<file path="src/rtl/rv_pkg.sv">
// rv_pkg: RV32 opcode constants shared with the control unit, instruction
// field slice positions, the fetch-entry type and the J-immediate helper.
package rv_pkg;

  localparam logic [6:0] Rtype  = 7'b0110011;
  localparam logic [6:0] Itype  = 7'b0010011;
  localparam logic [6:0] sw     = 7'b0100011;
  localparam logic [6:0] lw     = 7'b0000011;
  localparam logic [6:0] sbtype = 7'b1100011;
  localparam logic [6:0] ujtype = 7'b1101111;
  localparam logic [6:0] Ijtype = 7'b1100111;
  localparam logic [6:0] luI    = 7'b0110111;

  localparam int OPC_LSB = 0;
  localparam int OPC_MSB = 6;
  localparam int RD_LSB  = 7;
  localparam int RD_MSB  = 11;
  localparam int F3_LSB  = 12;
  localparam int F3_MSB  = 14;
  localparam int RS1_LSB = 15;
  localparam int RS1_MSB = 19;
  localparam int RS2_LSB = 20;
  localparam int RS2_MSB = 24;
  localparam int F7_LSB  = 25;
  localparam int F7_MSB  = 31;

  // Widest PC an entry can carry; fetch units use ADDR_W <= PC_W.
  localparam int PC_W = 32;

  typedef struct packed {
    logic [PC_W-1:0] pc;
    logic [31:0]     instr;
    logic            jumpTaken;
  } fetch_entry_t;

  // Sign-extended J-type immediate (jal offset).
  function automatic logic [31:0] j_imm(input logic [31:0] instr);
    return {{11{instr[31]}}, instr[31], instr[19:12], instr[20], instr[30:21], 1'b0};
  endfunction

endpackage

</file>
<file path="src/rtl/fetch_fifo.sv">
// fetch_fifo: synchronous FIFO of fetch entries with flush and occupancy count.
// DEPTH must be a power of two so the pointers wrap naturally.
module fetch_fifo
  import rv_pkg::*;
#(
  parameter int DEPTH = 2,
  localparam int AW   = $clog2(DEPTH),
  localparam int CW   = AW + 1
) (
  input  logic         clk,
  input  logic         reset,
  input  logic         flush,
  input  logic         push,
  input  fetch_entry_t wdata,
  input  logic         pop,
  output fetch_entry_t rdata,
  output logic         empty,
  output logic [CW-1:0] count
);

  fetch_entry_t  mem [DEPTH];
  logic [AW-1:0] wptr, rptr;
  logic          full, do_push, do_pop;

  assign empty   = (count == '0);
  assign full    = (count == CW'(DEPTH));
  assign rdata   = mem[rptr];
  assign do_pop  = pop && !empty;
  // A push at full is legal only when the head leaves in the same cycle.
  assign do_push = push && (!full || do_pop);

  // Pointer and occupancy update; flush drops everything, including a same-cycle push/pop.
  always_ff @(posedge clk) begin
    if (reset || flush) begin
      wptr  <= '0;
      rptr  <= '0;
      count <= '0;
    end else begin
      if (do_push) wptr <= wptr + AW'(1);
      if (do_pop)  rptr <= rptr + AW'(1);
      count <= count + CW'(do_push) - CW'(do_pop);
    end
  end

  // Storage write; contents need no reset since count gates visibility.
  always_ff @(posedge clk) begin
    if (do_push && !(reset || flush)) mem[wptr] <= wdata;
  end

endmodule

</file>
<file path="src/rtl/instr_fetch_unit.sv">
// instr_fetch_unit: PC holder, in-order imem requester and decode-side buffer.
// Optional macro FETCH_PREDECODE_EN: jal words redirect fetch internally and
// are marked with dec_jumpTaken; without it dec_jumpTaken is tied 0.
module instr_fetch_unit
  import rv_pkg::*;
#(
  parameter int                 ADDR_W   = 32,
  parameter int                 DEPTH    = 2,
  parameter logic [ADDR_W-1:0]  RESET_PC = '0
) (
  input  logic              clk,
  input  logic              reset,
  input  logic              redirect_valid,
  input  logic [ADDR_W-1:0] redirect_pc,
  output logic              imem_req_valid,
  input  logic              imem_req_ready,
  output logic [ADDR_W-1:0] imem_req_addr,
  input  logic              imem_rsp_valid,
  input  logic [31:0]       imem_rsp_data,
  output logic              dec_valid,
  input  logic              dec_ready,
  output logic [ADDR_W-1:0] dec_pc,
  output logic [31:0]       dec_instr,
  output logic [6:0]        dec_opCode,
  output logic [2:0]        dec_funct3,
  output logic [6:0]        dec_funct7,
  output logic [4:0]        dec_rd,
  output logic [4:0]        dec_rs1,
  output logic [4:0]        dec_rs2,
  output logic              dec_jumpTaken
);

  localparam int CW = $clog2(DEPTH) + 1;

  logic [ADDR_W-1:0] pc, rsp_pc, pd_tgt, redir_tgt;
  logic [CW-1:0]     outstanding, drop_cnt, fifo_count;
  logic [CW:0]       credit_used;
  logic              accept, rsp_keep, pd_jal, redir, fifo_empty;
  fetch_entry_t      push_e, head_raw, head;

  // Words in flight plus words buffered never exceed DEPTH, so every kept response has a slot.
  assign credit_used    = {1'b0, outstanding} + {1'b0, fifo_count};
  assign imem_req_valid = !reset && !redir && (credit_used < (CW+1)'(DEPTH));
  assign imem_req_addr  = pc;
  assign accept         = imem_req_valid && imem_req_ready;
  assign rsp_keep       = imem_rsp_valid && (drop_cnt == '0);

`ifdef FETCH_PREDECODE_EN
  assign pd_jal = rsp_keep && (imem_rsp_data[OPC_MSB:OPC_LSB] == ujtype);
  assign pd_tgt = rsp_pc + ADDR_W'(j_imm(imem_rsp_data));
`else
  assign pd_jal = 1'b0;
  assign pd_tgt = '0;
`endif

  // External redirect outranks a predecoded jal in the same cycle.
  assign redir     = redirect_valid || pd_jal;
  assign redir_tgt = redirect_valid ? redirect_pc : pd_tgt;

  // Entry pushed for a kept response; jumpTaken marks a predecoded jal.
  always_comb begin
    push_e                = '0;
    push_e.pc[ADDR_W-1:0] = rsp_pc;
    push_e.instr          = imem_rsp_data;
    push_e.jumpTaken      = pd_jal && !redirect_valid;
  end

  // PC, response PC, in-flight count and drop count.
  // On redirect no request is issued, so only a same-cycle response retires;
  // every other in-flight word belongs to the abandoned path and is dropped.
  always_ff @(posedge clk) begin
    if (reset) begin
      pc          <= RESET_PC;
      rsp_pc      <= RESET_PC;
      outstanding <= '0;
      drop_cnt    <= '0;
    end else if (redir) begin
      pc          <= redir_tgt;
      rsp_pc      <= redir_tgt;
      outstanding <= outstanding - CW'(imem_rsp_valid);
      drop_cnt    <= outstanding - CW'(imem_rsp_valid);
    end else begin
      if (accept) pc <= pc + ADDR_W'(4);
      outstanding <= outstanding + CW'(accept) - CW'(imem_rsp_valid);
      if (imem_rsp_valid) begin
        if (drop_cnt != '0) drop_cnt <= drop_cnt - CW'(1);
        else                rsp_pc   <= rsp_pc + ADDR_W'(4);
      end
    end
  end

  // Only an external redirect flushes: entries ahead of a predecoded jal are older and stay.
  fetch_fifo #(.DEPTH(DEPTH)) u_fifo (
    .clk   (clk),
    .reset (reset),
    .flush (redirect_valid),
    .push  (rsp_keep && !redirect_valid),
    .wdata (push_e),
    .pop   (dec_valid && dec_ready),
    .rdata (head_raw),
    .empty (fifo_empty),
    .count (fifo_count)
  );

  // Present zeros when nothing is buffered so idle outputs never show stale storage.
  always_comb begin
    head = head_raw;
    if (fifo_empty) head = '0;
  end

  assign dec_valid     = !fifo_empty;
  assign dec_pc        = head.pc[ADDR_W-1:0];
  assign dec_instr     = head.instr;
  assign dec_opCode    = head.instr[OPC_MSB:OPC_LSB];
  assign dec_funct3    = head.instr[F3_MSB:F3_LSB];
  assign dec_funct7    = head.instr[F7_MSB:F7_LSB];
  assign dec_rd        = head.instr[RD_MSB:RD_LSB];
  assign dec_rs1       = head.instr[RS1_MSB:RS1_LSB];
  assign dec_rs2       = head.instr[RS2_MSB:RS2_LSB];
  assign dec_jumpTaken = head.jumpTaken;

endmodule
</file>
<file path="config.mk">
export PLATFORM = ihp-sg13g2
export DESIGN_NAME = instr_fetch_unit
export DESIGN_NICKNAME = d
export VERILOG_FILES = /design/src/rtl/rv_pkg.sv /design/src/rtl/fetch_fifo.sv /design/src/rtl/instr_fetch_unit.sv
export SDC_FILE = /design/constraint.sdc
export NUM_CORES = 1
export LEC_CHECK = 0
export ABC_AREA = 1
export CAP_MARGIN = 20
export CORE_MARGIN = 20
export CORE_UTILIZATION = 45
export DETAILED_ROUTE_END_ITERATION = 8
export DONT_BUFFER_PORTS = 1
export GPL_ROUTABILITY_DRIVEN = 0
export SKIP_CTS_REPAIR_TIMING = 1
export SYNTH_ARGS = -nofsm -noshare
export SYNTH_HDL_FRONTEND = slang
export SYNTH_SLANG_ARGS = --single-unit
</file>
<file path="constraint.sdc">
create_clock -name clk -period 3.85 [get_ports clk]
set_input_delay 0.1925 -clock clk [delete_from_list [all_inputs] [get_ports clk]]
set_output_delay 0.1925 -clock clk [all_outputs]
set_load 0.01 [all_outputs]
</file>
==> reports/qor.csv, run 1 <==
stage,metric,value,unit
clock_network,clkTransAtPathRegs,0.03,ns
final_layout,post-route-util,0.561,
final_layout,drive_above_1_share,0.0415,
timing,rsz0062_at_grt,no,
die,die_width,242,µm
timing,max_slew.worst_pin.slew,0.378,ns
route,top_layer,Metal4,
timing,hold_viol_final,4,
logic_synthesis,ys_seq_elements,199,
die,core,39500,µm²
power,power,5.50,mW
route,drt_iter0_drc,317,
route,drt.antenna.violating_nets,0,
final_layout,final_common_cell,o21ai_1,
timing,drv_fanout,2,
logic_synthesis,netlist_area,18300,µm²
timing,setup_viol,0,
route,wirelength,36000,µm
logic_synthesis,ys_seq_area_frac,0.532,
global_routing,grt_use_total,0.0785,
route,wl_metal4,517,µm
route,num_vias,8476,
die,n_tap_cell,0,
timing,post-route-period-util,0.748,
power,ir_drop,6.02,mV
logic_synthesis,yosys.cell_types.count,28,
timing,whs,-0.0145,ns
critical_path,worstSetupStartpointType,flip-flop,
timing,finalSetupTns,0,ns
timing,fin_worst_skew,0.00579,ns
power,p_leak,1200,nW
global_routing,antenna_found_initial,0,
critical_path,worstSetupPathType,flip-flop to flip-flop,
critical_path,regToRegSetupSlack,0.97,ns
timing,slew_violations,0,
placed_design,portBuffers,0,
clock_network,tritoncts,done,
final_layout,area_growth,21.2,%
die,io_pins,201,
clock_network,insertion_delay,0.37,ns
job,drv_cap,0,
clock_network,cts_root_buffer,buf_8,
final_layout,nets,1609,
die,initial_utilization,0.463,
route,metal3WireLength,17500,µm
route,avgViaCountPerCell,5.49,
placed_design,hpwlAfterDp,27200,µm
power,p_per_area,248,nW/µm²
global_routing,grt_pass1_vias,8365,
critical_path,arrival,3.13,ns
clock_network,cts_made_buffers,49,
hold_path,hold_path.class,input pin to flip-flop,
global_routing,grt_overflow,0,
global_routing,grt_max_degree,71,
status,status,"complete, but fails checks",
status,violations,"hold timing, fanout limit",
timing,max_freq,347,MHz
final_layout,final-seq-area,9750,µm²
critical_path,endpoint_kind,flip-flop,
timing,finalCriticalPeriod,2.88,ns
final_layout,layout_common_cells,"o21ai_1, dfrbpq_1, tiehi",
route,firstDrtPassIters,4,
clock_network,clock-sinks,199,
global_routing,grt_pass1_wl,54200,µm
route,wl_metal2,18000,µm
final_layout,multiInputGateArea,6700,µm²
timing,relSlewSlack,0.849,
logic_synthesis,yosys_warnings,1,
clock_network,cts_max_level,5,
route,drc,0,
die,die_area,58400,µm²
die,num_rows,52,
critical_path,worstPathRequired,4.10,ns
die,die_y,242,µm
critical_path,crit_fanout,5,
clock_network,clock_path_buffers,3,
final_layout,filler_cell_count,2168,
logic_synthesis,syn_avg_cell_area,14.7,µm²
final_layout,num_antenna_cells,0,
logic_synthesis,netlist_instances,1249,
route,wl_per_cell,23.3,µm
==> report_power, final <==
group,switching (mW),internal (mW)
Combinational,0.227,0.150
Sequential,0.104,3.15
Clock,0.626,1.24
Total,0.957,4.54
==> cells in the mapped netlist <==
master,number,share of area
a221oi_1,16,0.013
a22oi_1,32,0.019
tiehi,1,0.00040
nor3_2,9,0.0080
nand2_2,1,0.00059
tielo,1,0.00040
nand2_1,187,0.074
nand4_1,10,0.0059
a21oi_1,146,0.072
nor2b_1,1,0.00050
nor2b_2,1,0.00069
xor2_1,2,0.0016
nor2_2,1,0.00059
nor3_1,8,0.0040
nand3_1,49,0.024
o21ai_1,226,0.11
buf_1,115,0.046
nand2b_1,15,0.0074
and2_1,2,0.00099
dfrbpq_1,199,0.53
buf_2,1,0.00050
nor2_1,35,0.014
buf_4,2,0.0016
nand3b_1,3,0.0021
inv_1,179,0.053
xnor2_1,4,0.0032
a21oi_2,2,0.0016
a21o_1,1,0.00069
==> flip-flops by register name (all words and copies together), names as in the netlist, named ones only <==
signal	count
rsp_pc	31
drop_cnt	2
u_fifo.count	2
imem_req_addr	31
u_fifo.rptr	1
u_fifo.wptr	1
outstanding	2
u_fifo.mem	128
==> layer usage <==
layer,up-vias,GRT usage
Metal5,-,0
Metal4,0,0.0000748
Metal3,111,0.140
Metal2,3725,0.177
Metal1,4640,-
==> worst paths after layout <==
check,from,endpoint,cells after the start
hold reg to reg,u_fifo.rptr,flip-flop,1
hold / removal,redirect_valid,rsp_pc[8],2
setup reg to reg,imem_req_addr[3],imem_req_addr[31],14
setup / recovery,imem_req_addr[3],imem_req_addr[31],14
==> final cells by class <==
cell class	instances	share of cell area
Sequential cell	199	0.439
Multi-Input combinational cell	751	0.302
Timing Repair Buffer	159	0.0799
Clock buffer	49	0.0678
Tie cell	200	0.0654
Inverter	179	0.0439
Clock inverter	7	0.00172
==> cell families (layout without fill, tap and decap cells) <==
family / after synthesis / after routing / share of synthesized area
compound gates: 423 / 423 / 0.218
xor+xnor: 6 / 6 / 0.00476
buf+inv: 297 / 394 / 0.101
flops: 199 / 199 / 0.532
other cells: 2 / 200 / 0.000793
simple gates: 322 / 322 / 0.143
==> critical path, cell delays in order, from the launching register on <==
cell      delay, ns
dfrbpq_1       0.26
nand3_1        0.23
nor3_2         0.19
nand4_1        0.26
nor3_2         0.17
nand4_1        0.24
nor3_2         0.17
nand4_1        0.23
nor3_2         0.17
nand4_1        0.28
nor3_2         0.19
nand3_1        0.15
nand2b_1       0.07
nand3_1        0.09
a21oi_2        0.07
==> through the flow <==
step	hold slack (ns)	std cells	instance area (µm²)	setup WS, ns
2_1_floorplan	0.263	1447	19800	1.46
3_3_place_gp	0.276	1423	19600	1.09
3_5_place_dp	0.279	1423	19600	0.990
4_1_cts	-0.122	1479	21100	0.978
5_1_grt	-0.00137	1544	22200	0.650
6_report	-0.0145	1544	22200	0.970
Power figures use the tool's default switching activity.
==> inputs of run 2 (changes only) <==
- ABC_AREA: 1 -> 0
- clock period: 3.85 -> 2.75 ns (I/O delays scaled with it)
==> reports/qor.csv, run 2 <==
stage,metric,value,unit,change
final_layout,area_growth,21.0,%,was 21.2%
critical_path,endpoint_kind,flip-flop,,unchanged
route,drc,0,,unchanged
logic_synthesis,netlist_instances,1062,,was 1249
status,violations,fanout limit,,"was hold timing, fanout limit"
route,drt_iter0_drc,295,,was 317
power,power,8.00,mW,was 5.50 mW
clock_network,cts_made_buffers,49,,unchanged
timing,post-route-period-util,0.843,,was 0.748
final_layout,stdcell_count,1352,,was 1544
critical_path,crit_fanout,7,,was 5
die,core,41000,µm²,was 39500 µm²
power,ir_drop,3.07,mV,was 6.02 mV
route,num_vias,7706,,was 8476
route,wl_per_cell,27.6,µm,was 23.3 µm
clock_network,clock-sinks,199,,unchanged
status,status,"complete, but fails checks",,unchanged
placed_design,hpwlAfterDp,28000,µm,was 27200 µm
final_layout,num_antenna_cells,0,,unchanged
logic_synthesis,synth_area_leaders,"dfrbpq_1, mux2_1, a21oi_1",,"was dfrbpq_1, o21ai_1, nand2_1"
timing,finalCriticalPeriod,2.32,ns,was 2.88 ns
timing,max_freq,432,MHz,was 347 MHz
die,die_area,59900,µm²,was 58400 µm²
critical_path,r2r-end,imem_req_addr[19],,was imem_req_addr[31]
timing,fin_worst_skew,0.0143,ns,was 0.00579 ns
timing,hold_viol_final,0,,was 4
logic_synthesis,yosys.cell_types.count,36,,was 28
global_routing,antenna_found_initial,0,,unchanged
job,drv_cap,0,,unchanged
critical_path,cp_top_family,buffers and inverters,,was simple AND/OR/NAND/NOR gates
power,p_per_area,351,nW/µm²,was 248 nW/µm²
timing,rsz0062_at_grt,no,,unchanged
critical_path,cpPeakStageDelay,0.41,ns,was 0.28 ns
power,p_leak,1270,nW,was 1200 nW
die,n_tap_cell,0,,unchanged
logic_synthesis,synth-main-ff-cell,dfrbpq_1,,unchanged
critical_path,crit_end,imem_req_addr[19],,was imem_req_addr[31]
global_routing,grt_overflow,0,,unchanged
logic_synthesis,yosysMostFrequentCell,dfrbpq_1,,was o21ai_1
final_layout,layout_common_cells,"dfrbpq_1, tiehi, mux2_1",,"was o21ai_1, dfrbpq_1, tiehi"
critical_path,worstSetupPathType,flip-flop to flip-flop,,unchanged
logic_synthesis,yosys_warnings,1,,unchanged
die,die_y,245,µm,was 242 µm
timing,setup_viol,0,,unchanged
timing,drv_fanout,3,,was 2
timing,relSlewSlack,0.839,,was 0.849
clock_network,tritoncts,done,,unchanged
critical_path,worstSetupStartpointType,flip-flop,,unchanged
logic_synthesis,ys_seq_elements,199,,unchanged
route,drt.antenna.violating_nets,0,,unchanged
global_routing,grt_pass1_wl,54100,µm,was 54200 µm
critical_path,rr_worst_depth,8,,was 14
timing,slew_violations,0,,unchanged
hold_path,hold_path.class,input pin to flip-flop,,unchanged
global_routing,grt_pass1_vias,7623,,was 8365
logic_synthesis,yosys.area.top_type_share,0.517,,was 0.532
global_routing,grt_use_total,0.0791,,was 0.0785
final_layout,nets,1417,,was 1609
clock_network,clkTransAtPathRegs,0.03,ns,about the same
die,die_width,245,µm,was 242 µm
die,num_rows,53,,was 52
critical_path,reg2reg_from,imem_req_addr[4],,was imem_req_addr[3]
logic_synthesis,syn_avg_cell_area,17.8,µm²,was 14.7 µm²
clock_network,cts_max_level,5,,unchanged
critical_path,cp.depth,8,,was 14
route,firstDrtPassIters,4,,unchanged
final_layout,post-route-util,0.557,,was 0.561
critical_path,regToRegSetupSlack,0.43,ns,was 0.97 ns
logic_synthesis,ys_top_cells_by_count,"dfrbpq_1, mux2_1, a21oi_1",,"was o21ai_1, dfrbpq_1, nand2_1"
timing,finalSetupTns,0,ns,unchanged
global_routing,grt_max_degree,74,,was 71
final_layout,largest_register_ffs,128,,unchanged
placed_design,portBuffers,0,,unchanged
die,initial_utilization,0.460,,was 0.463
logic_synthesis,netlist_area,18900,µm²,was 18300 µm²
final_layout,filler_cell_count,2188,,was 2168
final_layout,registers.top_by_ff_count,u_fifo.mem,,unchanged
logic_synthesis,ys_seq_area_frac,0.517,,was 0.532
critical_path,cp_cell_sequence,nand4_1 -> or2_1 -> buf_1 -> nor4_2 -> a22oi_1 -> dlygate4sd3_1 -> a21oi_1 -> dlygate4sd3_1,,was nand3_1 -> nor3_2 -> nand4_1 -> nor3_2 -> nand4_1 -> nor3_2 -> nand4_1 -> nor3_2 -> nand4_1 -> nor3_2 -> nand3_1 -> nand2b_1 -> nand3_1 -> a21oi_2
route,avgViaCountPerCell,5.70,,was 5.49
critical_path,cp.buffers_inverters,3,,was 0
critical_path,slowest_stage,dlygate4sd3_1,,was nand4_1
clock_network,cts_root_buffer,buf_8,,unchanged
clock_network,insertion_delay,0.38,ns,was 0.37 ns
logic_synthesis,synth_area_leader_cell,dfrbpq_1,,unchanged
clock_network,clock_path_buffers,3,,unchanged
placed_design,place_inst,1209,,was 1423
critical_path,arrival,2.58,ns,was 3.13 ns
critical_path,critPathMostFrequentCell,dlygate4sd3_1,,was nor3_2
timing,max_slew.worst_pin.slew,0.404,ns,was 0.378 ns
final_layout,drive_above_1_share,0.0488,,was 0.0415
route,wirelength,37300,µm,was 36000 µm
critical_path,worstPathRequired,3.01,ns,was 4.10 ns
timing,whs,0.0124,ns,was -0.0145 ns
die,io_pins,201,,unchanged
critical_path,startpoint,imem_req_addr[4],,was imem_req_addr[3]
## run 2: changes by cell type in the layout (fill, tap and decap cells not counted), moves of 14 or more
cell and change:
and2_1 +17, nand2_1 -82, nand2b_1 +55, nand3_1 -16
buf_1 -29, o21ai_1 -186, dlygate4sd3_1 +21, mux2_1 +141
a21oi_1 -28, inv_1 -158, xnor2_1 +14
## run 2: cell families (layout without fill, tap and decap cells)
kind of cell    after synthesis  count (layout)  synth area share
compound gates              190             190            0.0957
xor+xnor                     25              25            0.0192
buf+inv                     145             237            0.0614
flops                       199             199             0.517
mux                         141             141             0.136
other cells                   2             200          0.000770
simple gates                360             360             0.170
## run 2: worst min-delay path by stage
stage	cells past startpoint	end	start	slack, ns
floorplan	2	imem_req_addr[14]	redirect_pc[14]	0.25
global placement	1	imem_req_addr[5]	reset	0.21
detailed placement	1	imem_req_addr[5]	reset	0.21
CTS	1	imem_req_addr[5]	reset	-0.20
global route	3	imem_req_addr[26]	redirect_valid	0.003
finish	3	rsp_pc[11]	redirect_valid	0.01
## run 2: final cells by class
cell class / instances / area, µm² / area share
flip-flops and latches: 199 / 9750 / 0.427
repair buffers: 159 / 2010 / 0.0883
inverters: 22 / 122 / 0.00533
clock inverters: 7 / 38.1 / 0.00167
clock buffers: 49 / 1500 / 0.0659
multi-input cells: 716 / 7940 / 0.348
tie cells: 200 / 1450 / 0.0636
## run 2: power by group
group / total (mW) / internal (mW) / switching (mW)
clock network: 2.61 / 1.73 / 0.878
registers: 4.73 / 4.53 / 0.199
logic: 0.658 / 0.379 / 0.279
## run 2: worst reg2reg max path, delay by kind of cell (launching register included)
kind                   cells  stage delay (ns)
buffers and inverters      3             0.93
AO/OA/AOI/OAI              2             0.19
AND/OR/NAND/NOR            3             0.82
flip-flops                 1             0.26
## run 2: metal layers
layer   part of all wire  track usage  routed length, µm  vias up
Metal1                 -            -                  -     4153
Metal2              0.51        0.183              19100     3491
Metal3              0.48        0.138              17900       62
Metal4            0.0081    0.0000735                304        0
Metal5                 0            0                  0        -
## run 2: metrics by stage
step / worst slack [ns] / area (µm²)
2_1_floorplan: 1.51 / 20300
3_3_place_gp: 0.856 / 19800
3_5_place_dp: 0.759 / 19800
4_1_cts: 0.765 / 21300
5_1_grt: 0.276 / 22800
6_report: 0.433 / 22800
==> inputs of run 3 (changes only) <==
- clock period: 2.75 -> 2.12 ns (I/O delays scaled with it)
==> reports/qor.csv, run 3 (synthesis results as in run 2) <==
stage,metric,value,unit,change
timing,setup_viol,0,,unchanged
final_layout,area_growth,20.9,%,was 21.0%
global_routing,grt_use_total,0.0824,,was 0.0791
route,wl_metal2,19500,µm,was 19100 µm
route,firstDrtPassIters,4,,unchanged
timing,rsz0062_at_grt,no,,unchanged
timing,relSlewSlack,0.863,,was 0.839
power,p_leak,1270,nW,about the same
global_routing,grt_overflow,0,,unchanged
final_layout,post-route-util,0.556,,was 0.557
timing,layout_setup_ws,0.257,ns,was 0.433 ns
die,n_tap_cell,0,,unchanged
critical_path,arrival,2.11,ns,was 2.58 ns
clock_network,clock_path_buffers,3,,unchanged
final_layout,drive_above_1_share,0.0517,,was 0.0488
timing,hold_viol_final,1,,was 0
status,violations,"hold timing, fanout limit",,was fanout limit
route,wl_metal4,1040,µm,was 304 µm
clock_network,cts_max_level,5,,unchanged
global_routing,grt_pass1_wl,55900,µm,was 54100 µm
timing,finalCriticalPeriod,1.86,ns,was 2.32 ns
timing,slew_violations,0,,unchanged
clock_network,clkTransAtPathRegs,0.03,ns,about the same
final_layout,num_antenna_cells,0,,unchanged
clock_network,insertion_delay,0.38,ns,about the same
route,wl_per_cell,28.6,µm,was 27.6 µm
route,top_layer,Metal4,,unchanged
critical_path,crit_fanout,8,,was 7
die,num_rows,53,,unchanged
die,core,41000,µm²,unchanged
critical_path,endpoint_kind,flip-flop,,unchanged
route,metal3WireLength,18200,µm,was 17900 µm
power,ir_drop,7.91,mV,was 3.07 mV
placed_design,hpwlAfterDp,29000,µm,was 28000 µm
final_layout,largest_register_ffs,128,,unchanged
final_layout,layout_common_cells,"dfrbpq_1, tiehi, mux2_1",,unchanged
placed_design,dp_slack,0.408,ns,was 0.759 ns
hold_path,hold_path.class,input pin to flip-flop,,unchanged
clock_network,cts_root_buffer,buf_8,,unchanged
timing,drv_fanout,4,,was 3
die,die_y,245,µm,unchanged
status,status,"complete, but fails checks",,unchanged
global_routing,antenna_found_initial,0,,unchanged
final_layout,nets,1420,,was 1417
critical_path,worstSetupPathType,flip-flop to flip-flop,,unchanged
global_routing,grt_max_degree,74,,unchanged
route,drc,0,,unchanged
route,drt.antenna.violating_nets,0,,unchanged
critical_path,worstPathRequired,2.37,ns,was 3.01 ns
timing,post-route-period-util,0.879,,was 0.843
timing,max_freq,537,MHz,was 432 MHz
die,io_pins,201,,unchanged
timing,max_slew.worst_pin.slew,0.343,ns,was 0.404 ns
route,wirelength,38700,µm,was 37300 µm
clock_network,clock-sinks,199,,unchanged
job,drv_cap,0,,unchanged
timing,finalSetupTns,0,ns,unchanged
die,die_area,59900,µm²,unchanged
route,avgViaCountPerCell,5.72,,was 5.70
final_layout,filler_cell_count,2199,,was 2188
global_routing,grt_pass1_vias,7755,,was 7623
power,p_per_area,457,nW/µm²,was 351 nW/µm²
clock_network,cts_made_buffers,49,,unchanged
critical_path,worstSetupStartpointType,flip-flop,,unchanged
clock_network,tritoncts,done,,unchanged
timing,fin_worst_skew,0.0135,ns,was 0.0143 ns
route,drt_iter0_drc,287,,was 295
die,initial_utilization,0.460,,unchanged
die,die_width,245,µm,unchanged
final_layout,registers.top_by_ff_count,u_fifo.mem,,unchanged
placed_design,portBuffers,0,,unchanged
route,num_vias,7754,,was 7706
timing,whs,-0.0109,ns,was 0.0124 ns
run 3: cell count changes in the layout (fill, tap and decap cells not counted):
cell / previous run / this run
buf_1: 65 / 72
buf_4: 0 / 4
dlygate4sd3_1: 85 / 77
run 3: through the flow:
| stage | instances | total power, mW | instance area [µm²] | hold slack [ns] |
|---|---|---|---|---|
| floorplan | 1260 | 6.73 | 20300 | 0.216 |
| global placement | 1220 | 6.87 | 19900 | 0.178 |
| detailed placement | 1220 | 6.90 | 19900 | 0.178 |
| CTS | 1276 | 10.3 | 21400 | -0.224 |
| global route | 1355 | 10.8 | 22800 | 0.00363 |
| finish | 1355 | 10.4 | 22800 | -0.0109 |
run 3: final timing paths:
kind | from | to | slack, ns | cells past startpoint
setup / recovery | u_fifo.count[1] | imem_req_addr[10] | 0.26 | 8
hold / removal | dec_ready | u_fifo.wptr | -0.01 | 4
setup reg to reg | u_fifo.count[1] | imem_req_addr[10] | 0.26 | 8
hold reg to reg | u_fifo.mem[1][44] | u_fifo.mem[1][44] | 0.32 | 1
run 3: area by class of cell:
class | count | area, µm² | share of cell area
inverters | 22 | 122 | 0.00533
clock buffers | 49 | 1500 | 0.0660
repair buffers | 162 | 1990 | 0.0874
clock inverters | 7 | 38.1 | 0.00167
tie cells | 200 | 1450 | 0.0637
multi-input cells | 716 | 7940 | 0.348
flip-flops and latches | 199 | 9750 | 0.428
run 3: per-layer routing:
metal,vias up,track usage
Metal5,-,0
Metal1,4164,-
Metal2,3452,0.195
Metal4,0,0.0000735
Metal3,138,0.140
run 3: power breakdown:
part           switching (mW)  total [mW]  internal (mW)
combinational           0.371       0.860          0.489
clock                    1.17        3.42           2.25
sequential              0.267        6.14           5.87
run 3: worst max-delay path, stage by stage, from the launching register on:
cell and delay, ns:
dfrbpq_1 0.25, nor4_2 0.22, nand3_1 0.27, buf_1 0.21
buf_1 0.15, nor2_1 0.11, a22oi_1 0.07, dlygate4sd3_1 0.39
a21oi_1 0.07
